===== config.mk =====
export PLATFORM = ihp-sg13g2
export DESIGN_NAME = uart_tx_queue
export DESIGN_NICKNAME = d
export VERILOG_FILES = /design/src/rtl/uart_tx_queue.sv
export SDC_FILE = /design/constraint.sdc
export NUM_CORES = 1
export LEC_CHECK = 0
export BUFFER_PORTS_ARGS = -buffer_cell sg13g2_buf_2
export CORE_AREA = 20 20 173 176
export CTS_CLUSTER_DIAMETER = 150
export CTS_CLUSTER_SIZE = 4
export DETAILED_ROUTE_END_ITERATION = 10
export DIE_AREA = 0 0 193 196
export PLACE_DENSITY = 0.78
export REMOVE_ABC_BUFFERS = 1
export SYNTH_ARGS = -nofsm -noshare
export SYNTH_HDL_FRONTEND = slang
export SYNTH_SLANG_ARGS = --single-unit

===== constraint.sdc =====
create_clock -name clk -period 1.6 [get_ports clk]
set_clock_uncertainty 0.05 [all_clocks]
set_input_delay 0.08 -clock clk [delete_from_list [all_inputs] [get_ports clk]]
set_output_delay 0.08 -clock clk [all_outputs]
set_load 0.01 [all_outputs]

===== src/rtl/uart_tx_queue.sv =====
// Byte FIFO feeding UART_TX through its start/busy handshake.
// Bytes are popped one at a time; a missing busy response abandons the byte after BUSY_TIMEOUT cycles.
module uart_tx_queue #(
  parameter int DEPTH        = 16,
  parameter int WIDTH        = 8,
  parameter int BUSY_TIMEOUT = 64
) (
  input  logic                       clk,
  input  logic                       rst,
  input  logic                       wr_en,
  input  logic [WIDTH-1:0]           wr_data,
  output logic                       full,
  output logic                       empty,
  output logic [$clog2(DEPTH+1)-1:0] count,
  output logic                       overflow,
  output logic                       timeout,
  input  logic                       tx_busy,
  output logic                       tx_start,
  output logic [WIDTH-1:0]           tx_data
);

  localparam int AW = $clog2(DEPTH);
  localparam int CW = $clog2(DEPTH + 1);
  localparam int TW = (BUSY_TIMEOUT > 1) ? $clog2(BUSY_TIMEOUT) : 1;

  typedef enum logic [1:0] {
    IDLE      = 2'd0,
    WAIT_BUSY = 2'd1,
    WAIT_DONE = 2'd2
  } state_t;

  state_t           state;
  state_t           state_next;
  logic [WIDTH-1:0] mem [DEPTH];
  logic [AW-1:0]    wr_ptr;
  logic [AW-1:0]    rd_ptr;
  logic [TW-1:0]    timer;
  logic [TW-1:0]    timer_next;
  logic [CW-1:0]    count_next;
  logic             push;
  logic             pop;
  logic             timeout_hit;

  // A push against a full queue is dropped even if a pop frees a slot this cycle.
  assign push = wr_en && !full;

  always_comb begin
    state_next  = state;
    timer_next  = timer;
    pop         = 1'b0;
    timeout_hit = 1'b0;
    case (state)
      IDLE: begin
        if (!empty && !tx_busy) begin
          pop        = 1'b1;
          timer_next = '0;
          state_next = WAIT_BUSY;
        end else begin
          state_next = IDLE;
        end
      end
      WAIT_BUSY: begin
        if (tx_busy) begin
          state_next = WAIT_DONE;
        end else if (timer == TW'(BUSY_TIMEOUT - 1)) begin
          timeout_hit = 1'b1;
          state_next  = IDLE;
        end else begin
          timer_next = timer + TW'(1);
        end
      end
      WAIT_DONE: begin
        if (!tx_busy) begin
          state_next = IDLE;
        end else begin
          state_next = WAIT_DONE;
        end
      end
      default: state_next = IDLE;
    endcase
  end

  always_comb begin
    case ({push, pop})
      2'b10:   count_next = count + CW'(1);
      2'b01:   count_next = count - CW'(1);
      default: count_next = count;
    endcase
  end

  // Storage is left unreset; occupancy tracking makes stale entries unreachable.
  always_ff @(posedge clk) begin
    if (push) begin
      mem[wr_ptr] <= wr_data;
    end
  end

  always_ff @(posedge clk) begin
    if (rst) begin
      state    <= IDLE;
      timer    <= '0;
      wr_ptr   <= '0;
      rd_ptr   <= '0;
      count    <= '0;
      full     <= 1'b0;
      empty    <= 1'b1;
      overflow <= 1'b0;
      timeout  <= 1'b0;
      tx_start <= 1'b0;
      tx_data  <= '0;
    end else begin
      state    <= state_next;
      timer    <= timer_next;
      tx_start <= pop;
      count    <= count_next;
      full     <= (count_next == CW'(DEPTH));
      empty    <= (count_next == CW'(0));
      overflow <= overflow | (wr_en && full);
      timeout  <= timeout | timeout_hit;
      if (push) begin
        wr_ptr <= wr_ptr + AW'(1);
      end
      if (pop) begin
        rd_ptr  <= rd_ptr + AW'(1);
        tx_data <= mem[rd_ptr];
      end
    end
  end

endmodule

### After elaboration in Yosys (flattened, before gate mapping)

Memory sizes are Yosys's and may differ from the RTL's. A register that Yosys moved wholly into a read port is not among the register bits.
Index checks and enable logic that the tools add are counted.

| cells by class | value |
|---|---|
| add/subtract/negate cells | 5 |
| multiply operators | 0 |
| div/mod/pow operators | 0 |
| magnitude comparators | 0 |
| eq/ne operators | 10 |
| shift operators | 0 |
| muxes and demuxes | 17 |
| bitwise operators | 2 |
| reductions and logical operators | 10 |

Operators by type and width:

| kind | number |
|---|---|
| $mux W6 | 3 |
| $pmux W6 S2 | 1 |
| $pmux W5 S2 | 1 |
| $add A4 B1 Y4 const B | 2 |
| $mux W1 | 8 |
| $add A6 B1 Y6 const B | 1 |
| $eq A6 B6 Y1 const B | 1 |
| $mux W2 | 3 |
| $ne A2 B2 Y1 const B | 3 |
| $pmux W2 S3 | 1 |
| $add A5 B1 Y5 const B | 1 |
| $eq A5 B5 Y1 const B | 1 |
| $logic_not A5 Y1 | 1 |
| $sub A5 B1 Y5 const B | 1 |
| $eq A2 B1 Y1 const B | 2 |
| $eq A2 B2 Y1 const B | 2 |
| $reduce_and A4 Y1 | 1 |
| $logic_and A1 B1 Y1 | 3 |
| $logic_not A1 Y1 | 3 |
| $ne A3 B3 Y1 const B | 1 |
| $logic_not A2 Y1 | 1 |
| $or A1 B1 Y1 | 2 |
| $reduce_bool A2 Y1 | 1 |

| storage, ports and cells | value |
|---|---|
| register bits | 26 |
| latch bits | 0 |
| bits in writable memories | 128 |
| memory bits (read-only) | 0 |
| input bits | 12 |
| logic and storage cells | 55 |
| memories kept | 1 |

Memories:

| name | words | width | read ports | clocked after Yosys merged registers in | write ports | line | RTL |
|---|---|---|---|---|---|---|---|
| mem | 16 | 8 | 1 | 1 | 1 | 34 | `logic [WIDTH-1:0] mem [DEPTH];` |

### Longest topological paths before layout

Gate-level depths: netlist of run 1.

| logic depth | value |
|---|---|
| word-level depth | 7 |
| depth in mapped cells | 7 |
| depth with buffers taken out | 4 |

### Least setup slack after synthesis of run 1

No wires, ideal clock.

| timing path | value |
|---|---|
| path type | register to register |
| start | reg state[1] |
| end | reg full |
| library setup time | 135 ps |
| data arrival time | 938 ps |
| data required time | 1,415 ps |
| setup slack | 477 ps |
| cell stages (with the launch flop) | 7 |
| path through | dfrbpq_1 -> buf_8 -> nor4_2 -> buf_8 -> nand4_1 -> and3_1 -> nor4_2 |

| between the ends | value |
|---|---|
| longest elaborated chain between the ends | 5 |
| elaborated cells on any way between the ends | 6 |

Ends and longest elaborated chain:

| what | line | RTL |
|---|---|---|
| from (decl) | 32 | `state_t state;` |
| from (signal assigned) | 112 | `state <= state_next;` |
| $logic_not A2 Y1 (*) | 52 | `case (state)` |
| $mux W1 (*) | 52 |  |
| $eq A2 B1 Y1 or $eq A2 B2 Y1 (tied branches) | 84 | `case ({push, pop})` |
| $pmux W5 S2 (*) | 84 |  |
| $eq A5 B5 Y1 (*) | 116 | `full <= (count_next == CW'(DEPTH));` |
| to (signal assigned) | 116 |  |
| to (decl) | 12 | `output logic full,` |

Mark *: on every way between the ends. The rest lies on a longest branch, timed or not.
A chain may end at the register's enable or synchronous reset.

### Worst setup path in the final report of run 1

| timing path | value |
|---|---|
| start | reg state[1] |
| end | reg rd_ptr[3] |

| between the ends | value |
|---|---|
| longest elaborated chain between the ends | 2 |

Ends and longest elaborated chain:

| what | line | RTL |
|---|---|---|
| $logic_not A2 Y1 | 52 |  |
| $mux W1 | 52 |  |
| to (signal assigned) | 124 | `rd_ptr <= rd_ptr + AW'(1);` |
| to (decl) | 36 | `logic [AW-1:0] rd_ptr;` |

Every way passes these cells.

==> results.cfg, run 1 <==
[run_status]
status = finished, violations left
violations = max-fanout violations

[floorplan]
io_pins = 30
dieHeight_um = 196
core_area_um2 = 23100
tapCellCount = 0
die_x_um = 193
start_util_pct = 60.4
num_rows = 40
dieArea_um2 = 37800

[timing]
fanout_violations = 1
fin_crit_sh_pct = 89.3
post-route-min-period_ps = 1430
fin_ws_ps = 171
rsz0062_at_grt = no
final_hold_viol_count = 0
tightest_slew_ps = 317
setup_viol = 0
setup-tns-final_ps = 0
slew_headroom_pct = 87.3
slew_viol_final = 0
fmax_mhz = 700

[cts]
clock_path_buffers = 3
htree_levels = 5
cts.sinks = 162
ctsHoldBuffers = 10
post_cts_resize_count = 0
root_buffer = buf_8
clkTransAtPathRegs_ps = 30
clock_latency_ps = 370
cts_made_buffers = 49
cts_tree = built
cts_setup_buffers = 0

[power]
power_density_nw_per_um2 = 663
leakage_nw = 511
finalPower_mw = 11.3
ir_drop_mv = 4.40

[placed_design]
globalplace.congestion = 0.465
dpl.hpwl_um = 16700
post-place-ws_ps = 221
io_buffer_count = 29

[critical_path]
cp.required_ps = 1790
cp.arrival_ps = 1620
crit_path_start = state[1]
end_kind = flip-flop
path_class = reg2reg
startpoint_type = flip-flop
r2r_start = state[1]
path_max_fanout = 7

[detailed_routing]
drt.antenna.violating_nets = 0
vias_per_cell = 5.97
routedWlPerCell_um = 28.3
drt_first_pass_iters = 4
wl_metal4_um = 456
vias = 4826
wl_um = 22900
drc_errors = 0
drt_iter0_markers = 204
wl_metal3_um = 10200
wl_metal2_um = 12300

[logic_synthesis]
synth_cell_types = 35
synth_seq_area_share_pct = 56.9
synth_comb_area_leader = multiplexers
synth_xor_area_share_pct = 0.833
synth_compound_area_share_pct = 1.85
synth-seq-cells = 162
synthCells = 555
syn-cell-area_um2 = 13900
synthMuxAreaShare_pct = 27.9
synth_top_flop_cell = dfrbpq_1
syn_avg_cell_area_um2 = 25.1
yosys.area_share.simple_pct = 7.79
yosys_warnings = 1

[grt]
antenna_found_initial = 0
grt_pass1_wl_um = 36100
grt_pass1_vias = 5224
grt_usage_pct = 8.34
grt_start_max_net_pins = 17
overflow = 0

[cells_and_area]
utilization_pct = 73.8
nNetsFinal = 820
fillerInstances = 880
drive_gt1_share_pct = 12.5
antenna_cells = 0
area_delta_synth_final_pct = 22.2

[hold_path]
holdCritStartpoint = wr_data[7]
hp-class = in2reg

[run]
maxCapViolations = 0
==> worst paths after layout <==
check	end	slack [ps]	cells after the start
setup / recovery	rd_ptr[3]	170	6
hold / removal	mem[0][7]	50	3
setup reg to reg	rd_ptr[3]	170	6
hold reg to reg	timeout	240	2
==> per-layer routing <==
layer / track usage (%) / share of wire, %
Metal5: 0 / 0.013
Metal4: 0.128 / 2.0
Metal2: 20.5 / 54
Metal3: 13.4 / 44
==> stage by stage <==
stage                     hold WS (ps)  instance area (um2)  cells
after global placement             210                15400    747
after detailed placement           212                15400    747
after floorplan                   82.7                14500    655
after CTS                         26.2                17000    808
final                             48.5                17000    808
after global routing              35.1                17000    808
==> area by class of cell <==
| cell class | instances | area (um2) | area share (%) |
|---|---|---|---|
| clock buffers | 49 | 1500 | 8.83 |
| clock inverters | 2 | 10.9 | 0.0639 |
| inverters | 11 | 61.7 | 0.362 |
| multi-input cells | 320 | 5340 | 31.4 |
| flip-flops and latches | 162 | 7940 | 46.6 |
| tie cells | 162 | 1180 | 6.90 |
| repair buffers | 102 | 1000 | 5.89 |
==> Yosys cell counts (all sizes together), types with 4 or more instances <==
master | n | area share [%]
xnor2 | 5 | 0.52
nand2 | 27 | 1.4
nor2 | 25 | 1.3
o21ai | 6 | 0.39
nand3 | 5 | 0.33
or3 | 4 | 0.36
and2 | 8 | 0.52
mux4 | 40 | 11
nand4 | 9 | 0.70
nor3 | 16 | 1.1
inv | 11 | 0.44
nor4 | 6 | 0.70
buf | 61 | 4.2
and3 | 4 | 0.36
a21oi | 18 | 1.2
mux2 | 130 | 17
dfrbpq | 162 | 57
==> state kept, by name (all words and copies together) (netlist names) <==
register,cells
mem,128
tx_data,8
timer,6
count,5
rd_ptr,4
wr_ptr,4
state,2
empty,1
full,1
overflow,1
timeout,1
tx_start,1
==> where the power goes <==
part,total [mW],internal (mW),switching (mW)
sequential,6.12,5.97,0.153
clock,4.28,2.96,1.32
combinational,0.887,0.499,0.388
total,11.3,9.43,1.86
==> critical path, cell delays in order (launching register included) <==
cell      delay [ps]
dfrbpq_1         230
nor4_2           300
buf_1            220
buf_1            160
nand4_1          160
xor2_1           130
nor2_1            60
==> logic make-up after synthesis <==
group | count (synthesis)
xor gates and xnor gates | 8
and+or+nand+nor | 115
DFF | 162
other | 1
buffers and inverters | 72
AOI/OAI and AO/OA | 27
muxes | 170
==> placed cells by master, fill, tap and decap left out, types with 3 or more instances in the layout <==
master / synthesis / final
nand4_1: 9 / 9
buf_8: 3 / 39
dlygate4sd3_1: 0 / 10
and3_1: 4 / 4
nor4_1: 3 / 3
inv_1: 10 / 12
nor2_1: 25 / 25
nor3_1: 14 / 14
and2_1: 8 / 8
mux4_1: 40 / 40
nand3_1: 5 / 5
nor4_2: 3 / 3
buf_2: 26 / 37
tiehi: 1 / 162
o21ai_1: 6 / 6
dfrbpq_1: 162 / 162
buf_16: 0 / 16
xor2_1: 3 / 3
nand2_1: 26 / 26
buf_1: 25 / 48
and4_1: 3 / 3
or3_1: 4 / 4
nand2b_1: 3 / 3
a21oi_1: 18 / 18
mux2_1: 130 / 130
xnor2_1: 5 / 5
Power figures use the tool's default switching activity.
==> run 2: changes to the inputs <==
--- a/config.mk
+++ b/config.mk
@@ -12,6 +12,7 @@
 export DETAILED_ROUTE_END_ITERATION = 10
 export DIE_AREA = 0 0 193 196
 export PLACE_DENSITY = 0.78
+export RECOVER_POWER = 100
 export REMOVE_ABC_BUFFERS = 1
 export SYNTH_ARGS = -nofsm -noshare
 export SYNTH_HDL_FRONTEND = slang
==> run 2 against run 1 <==
  * The run still ends with max-fanout violations unresolved
  * Core utilization down 0.35 points
  * Hold slack worse by 2.5 ps
  * Design area down 0.47%
  * Register-to-register slack about the same
  * Wire length down 0.27%
  * Combinational power down 2%
  * Sequential cell count unchanged
  * Via count down 0.23%
  * Setup slack better by 2.3 ps
  * Clock power about the same
  * Non-clock buffer count unchanged
  * Largest power group unchanged
  * Highest routed layer unchanged
==> results.cfg, run 2 (same netlist as run 1, synthesis figures left out) <==
[cts]
root_buffer = buf_8
post_cts_resize_count = 0
clkTransAtPathRegs_ps = 30
cts_made_buffers = 49
cts_tree = built
htree_levels = 5
clock_latency_ps = 370
clock_path_buffers = 3
cts.sinks = 162

[placed_design]
dp.cells = 747
io_buffer_count = 29
dpl.hpwl_um = 16700
globalplace.congestion = 0.465

[cells_and_area]
fin_cells = 808
antenna_cells = 0
nNetsFinal = 820
top_register = mem
most-common-layout-cells = dfrbpq_1 (162), tiehi (162), mux2_1 (130)
largest_reg_flops = 128
reg_top3 = mem (128), tx_data (8), timer (6)
drive_gt1_share_pct = 9.41
area_delta_synth_final_pct = 21.7

[grt]
grt_pass1_vias = 5224
antenna_found_initial = 0
overflow = 0
grt_pass1_wl_um = 36100
grt_usage_pct = 8.34
grt_start_max_net_pins = 17

[detailed_routing]
drt_iter0_markers = 224
vias_per_cell = 5.96
drt.antenna.violating_nets = 0
wl_metal3_um = 10100
drc_errors = 0
wl_um = 22800
vias = 4815
routed.top_layer = Metal5
wl_metal2_um = 12300
drt_first_pass_iters = 4
wl_metal4_um = 461
routedWlPerCell_um = 28.3

[power]
p_sw_share_pct = 16.4
pwr-share-clk_pct = 38.0
p_int_mw = 9.42
ir_drop_mv = 4.61
pwr-share-seq_pct = 54.3
combPwrFrac_pct = 7.7
leakage_nw = 511
finalPower_mw = 11.3
switching_power_mw = 1.85
power_density_nw_per_um2 = 665

[critical_path]
end_kind = flip-flop
crit_buf_inv = 0
worstRegToRegCells = 4
crit_cells = 4
max_stage_delay_ps = 480
cp.required_ps = 1790
critPathSlowestCell = nor4_1
startpoint_type = flip-flop
cpLargestDelayFamily = simple AND/OR/NAND/NOR gates
path_max_fanout = 7
crit_chain = nand4_1 -> nor4_1 -> nor3_1 -> mux2_1
path_class = reg2reg
cp.arrival_ps = 1620

[timing]
setup_viol = 0
fin_crit_sh_pct = 89.1
post-route-min-period_ps = 1430
slew_headroom_pct = 79.7
tightest_slew_ps = 510
fmax_mhz = 701
slew_viol_final = 0
rsz0062_at_grt = no
final_hold_viol_count = 0
fanout_violations = 1

[hold_path]
hold_path_depth = 3
hp-class = in2reg

[floorplan]
core_area_um2 = 23100
tapCellCount = 0
die_x_um = 193
num_rows = 40
dieArea_um2 = 37800
dieHeight_um = 196
io_pins = 30
start_util_pct = 60.4

[run]
maxCapViolations = 0

[run_status]
violations = max-fanout violations
status = finished, violations left
-- run 2: changes by cell type in the layout (fill, tap and decap cells not counted) --
| cell | before | now |
|---|---|---|
| nand2_1 | 26 | 27 |
| nor4_2 | 3 | 1 |
| buf_8 | 39 | 38 |
| buf_2 | 37 | 16 |
| nand2_2 | 1 | 0 |
| buf_1 | 48 | 70 |
| nor4_1 | 3 | 5 |
-- run 2: tightest hold or removal path, cell delays in order --
cell and delay, ps:
buf_2 60, buf_1 140, mux2_1 140
-- run 2: power by group through the flow --
stage	Sequential (mW)	Combinational, mW	Clock (mW)
after floorplan	6.15	0.592	0
after global placement	6.15	0.833	0
after detailed placement	6.16	0.856	0
after CTS	6.12	0.882	4.31
after global routing	6.14	0.953	4.50
final	6.12	0.871	4.28
-- run 2: area by class of cell --
| type | instances | area, um2 |
|---|---|---|
| timing repair buffer | 102 | 949 |
| clock buffer | 49 | 1500 |
| clock inverter | 2 | 10.9 |
| fill | 901 | 6130 |
| inverter | 11 | 61.7 |
| sequential | 162 | 7940 |
| multi-input combinational | 320 | 5320 |
| tie | 162 | 1180 |
-- run 2: what timing repair did --
item | in CTS | in global routing
setup buffers | 0 | 0
hold buffers | 10 | 0
endpoints found under the hold margin | 32 | 0
-- run 2: final timing paths --
kind	to	slack, ps	from
setup / recovery	timer[2]	170	timer[0]
hold / removal	mem[0][7]	50	wr_data[7]
setup reg to reg	timer[2]	170	timer[0]
hold reg to reg	overflow	240	overflow
-- run 2: metal layers --
layer	vias up	GRT usage (%)
Metal1	2514	-
Metal2	2212	20.5
Metal3	86	13.4
Metal4	3	0.128
Metal5	-	0
-- run 2: metrics by stage --
stage	setup TNS [ps]	utilization (%)	setup WS [ps]	hold slack (ps)	cell area, um2
6_report	0	73.5	174	46.0	17000
2_1_floorplan	-3110	-	-359	82.7	14500
4_1_cts	0	73.8	183	26.2	17000
3_5_place_dp	0	66.5	221	212	15400
5_1_grt	0	73.5	45.0	35.1	17000
3_3_place_gp	0	66.5	257	210	15400
==> run 3: changes to the inputs <==
--- a/config.mk
+++ b/config.mk
@@ -11,7 +11,7 @@
 export CTS_CLUSTER_SIZE = 4
 export DETAILED_ROUTE_END_ITERATION = 10
 export DIE_AREA = 0 0 193 196
-export PLACE_DENSITY = 0.78
+export PLACE_DENSITY = 0.81
 export RECOVER_POWER = 100
 export REMOVE_ABC_BUFFERS = 1
 export SYNTH_ARGS = -nofsm -noshare
==> run 3 against run 2 <==
  * The run still ends with max-fanout violations unresolved
  * Setup slack got worse by 52 ps
  * Clock power barely moved
  * Sequential cell count did not move
  * Hold slack improved by 170 ps
  * Clock-buffer cell count did not move
  * Maximum frequency fell by 3.5%
  * Via count fell by 0.77%
  * Cell count did not move
  * Critical path type unchanged
  * Critical endpoint is now tx_data[6]
  * Highest routed layer unchanged
==> results.cfg, run 3 (same netlist as run 1, synthesis figures left out) <==
[cells_and_area]
nNetsFinal = 820
most-common-layout-cells = dfrbpq_1 (162), tiehi (162), mux2_1 (130)
final_cell_area_um2 = 16900
largest_reg_flops = 128
antenna_cells = 0
top_register = mem
reg_top3 = mem (128), tx_data (8), timer (6)
area_delta_synth_final_pct = 21.2
fin_cells = 808
drive_gt1_share_pct = 9.16

[cts]
cts_made_buffers = 49
cts_tree = built
post_cts_resize_count = 0
htree_levels = 5
root_buffer = buf_8
clock_path_buffers = 3
cts_setup_buffers = 0
cts.sinks = 162
clkTransAtPathRegs_ps = 30
ctsHoldBuffers = 11
clock_latency_ps = 370

[detailed_routing]
routedWlPerCell_um = 27.9
vias = 4778
drc_errors = 0
wl_um = 22500
drt_iter0_markers = 199
wl_metal3_um = 9500
wl_metal2_um = 12800
vias_per_cell = 5.91
drt_first_pass_iters = 4
wl_metal4_um = 227
drt.antenna.violating_nets = 0

[power]
pwr-share-clk_pct = 38.1
ir_drop_mv = 4.60
combPwrFrac_pct = 7.7
p_int_mw = 9.41
switching_power_mw = 1.88
power_density_nw_per_um2 = 669
pwr-share-seq_pct = 54.2
p_sw_share_pct = 16.6
finalPower_mw = 11.3
leakage_nw = 513

[timing]
fanout_violations = 1
final_hold_viol_count = 0
slew_headroom_pct = 82.7
fin_ws_ps = 122
timing.hold.ws_ps = 216
fin_crit_sh_pct = 92.4
setup_viol = 0
tightest_slew_ps = 434
slew_viol_final = 0
rsz0062_at_grt = no
post-route-min-period_ps = 1480
fmax_mhz = 677

[hold_path]
hold_path_depth = 3
whs_endpoint = mem[0][7]
hp-class = in2reg
holdCritStartpoint = wr_data[7]

[floorplan]
die_x_um = 193
dieArea_um2 = 37800
tapCellCount = 0
core_area_um2 = 23100
num_rows = 40
io_pins = 30
dieHeight_um = 196
start_util_pct = 60.4

[run]
maxCapViolations = 0

[critical_path]
crit_path_start = rd_ptr[1]
path_class = reg2reg
max_stage_delay_ps = 260
cp.required_ps = 1790
path_max_fanout = 8
crit_top_cell = mux4_1
cpLargestDelayFamily = multiplexers
r2r-end = tx_data[6]
startpoint_type = flip-flop
cp.arrival_ps = 1670
critPathSlowestCell = dfrbpq_1
crit_buf_inv = 2
r2r_slack_ps = 120
crit_chain = buf_2 -> buf_4 -> mux4_1 -> mux4_1 -> nand2_1 -> a21oi_1
r2r_start = rd_ptr[1]
end_kind = flip-flop
worstRegToRegCells = 6

[grt]
grt_pass1_wl_um = 35500
grt_usage_pct = 8.11
grt_pass1_vias = 5193
overflow = 0
antenna_found_initial = 0
grt_start_max_net_pins = 17

[placed_design]
dp.cells = 746
globalplace.congestion = 0.461
placed_cell_area_um2 = 15300
dpl.hpwl_um = 16400
post-place-ws_ps = 235
io_buffer_count = 29

[run_status]
status = finished, violations left
violations = max-fanout violations
-- run 3: cell count changes in the layout (fill, tap and decap cells not counted) --
cell,previous run,this run
buf_2,16,18
nand2_1,27,26
dlygate4sd3_1,10,11
buf_8,38,33
buf_1,70,72
nand2_2,0,1
-- run 3: cell type report --
class	instances	area, um2
Sequential cell	162	7940
Fill cell	896	6190
Multi-Input combinational cell	320	5320
Clock buffer	49	1500
Tie cell	162	1180
Timing Repair Buffer	102	880
Inverter	11	61.7
Clock inverter	2	10.9
-- run 3: metal layers --
layer,share of wire [%],GRT usage [%],up-vias
Metal4,1.0,0.0348,2
Metal3,42,12.6,42
Metal5,0.040,0,-
Metal2,57,20.6,2217
Metal1,-,-,2517
-- run 3: worst max path at each step --
stage	to	depth (start not counted)	slack, ps
after global placement	full	5	300
final	tx_data[6]	6	120
after floorplan	tx_data[0]	4	-360
after global routing	tx_data[6]	6	70
after CTS	mem[0][2]	5	210
after detailed placement	mem[13][5]	5	240
-- run 3: power groups by stage --
| stage | combinational, mW | clock (mW) | sequential [mW] |
|---|---|---|---|
| finish | 0.871 | 4.30 | 6.12 |
| global route | 0.947 | 4.50 | 6.15 |
| CTS | 0.882 | 4.33 | 6.12 |
| detailed placement | 0.857 | 0 | 6.17 |
| global placement | 0.835 | 0 | 6.15 |
| floorplan | 0.592 | 0 | 6.15 |
-- run 3: worst min-delay path, delay by kind of cell --
| kind | cells | cell delay, ps |
|---|---|---|
| buf+inv | 2 | 410 |
| mux | 1 | 80 |
-- run 3: metrics by stage --
step,TNS [ps],utilization [%]
floorplan,-3110,-
global placement,0,66.2
detailed placement,0,66.2
CTS,0,73.5
global route,0,73.2
finish,0,73.2
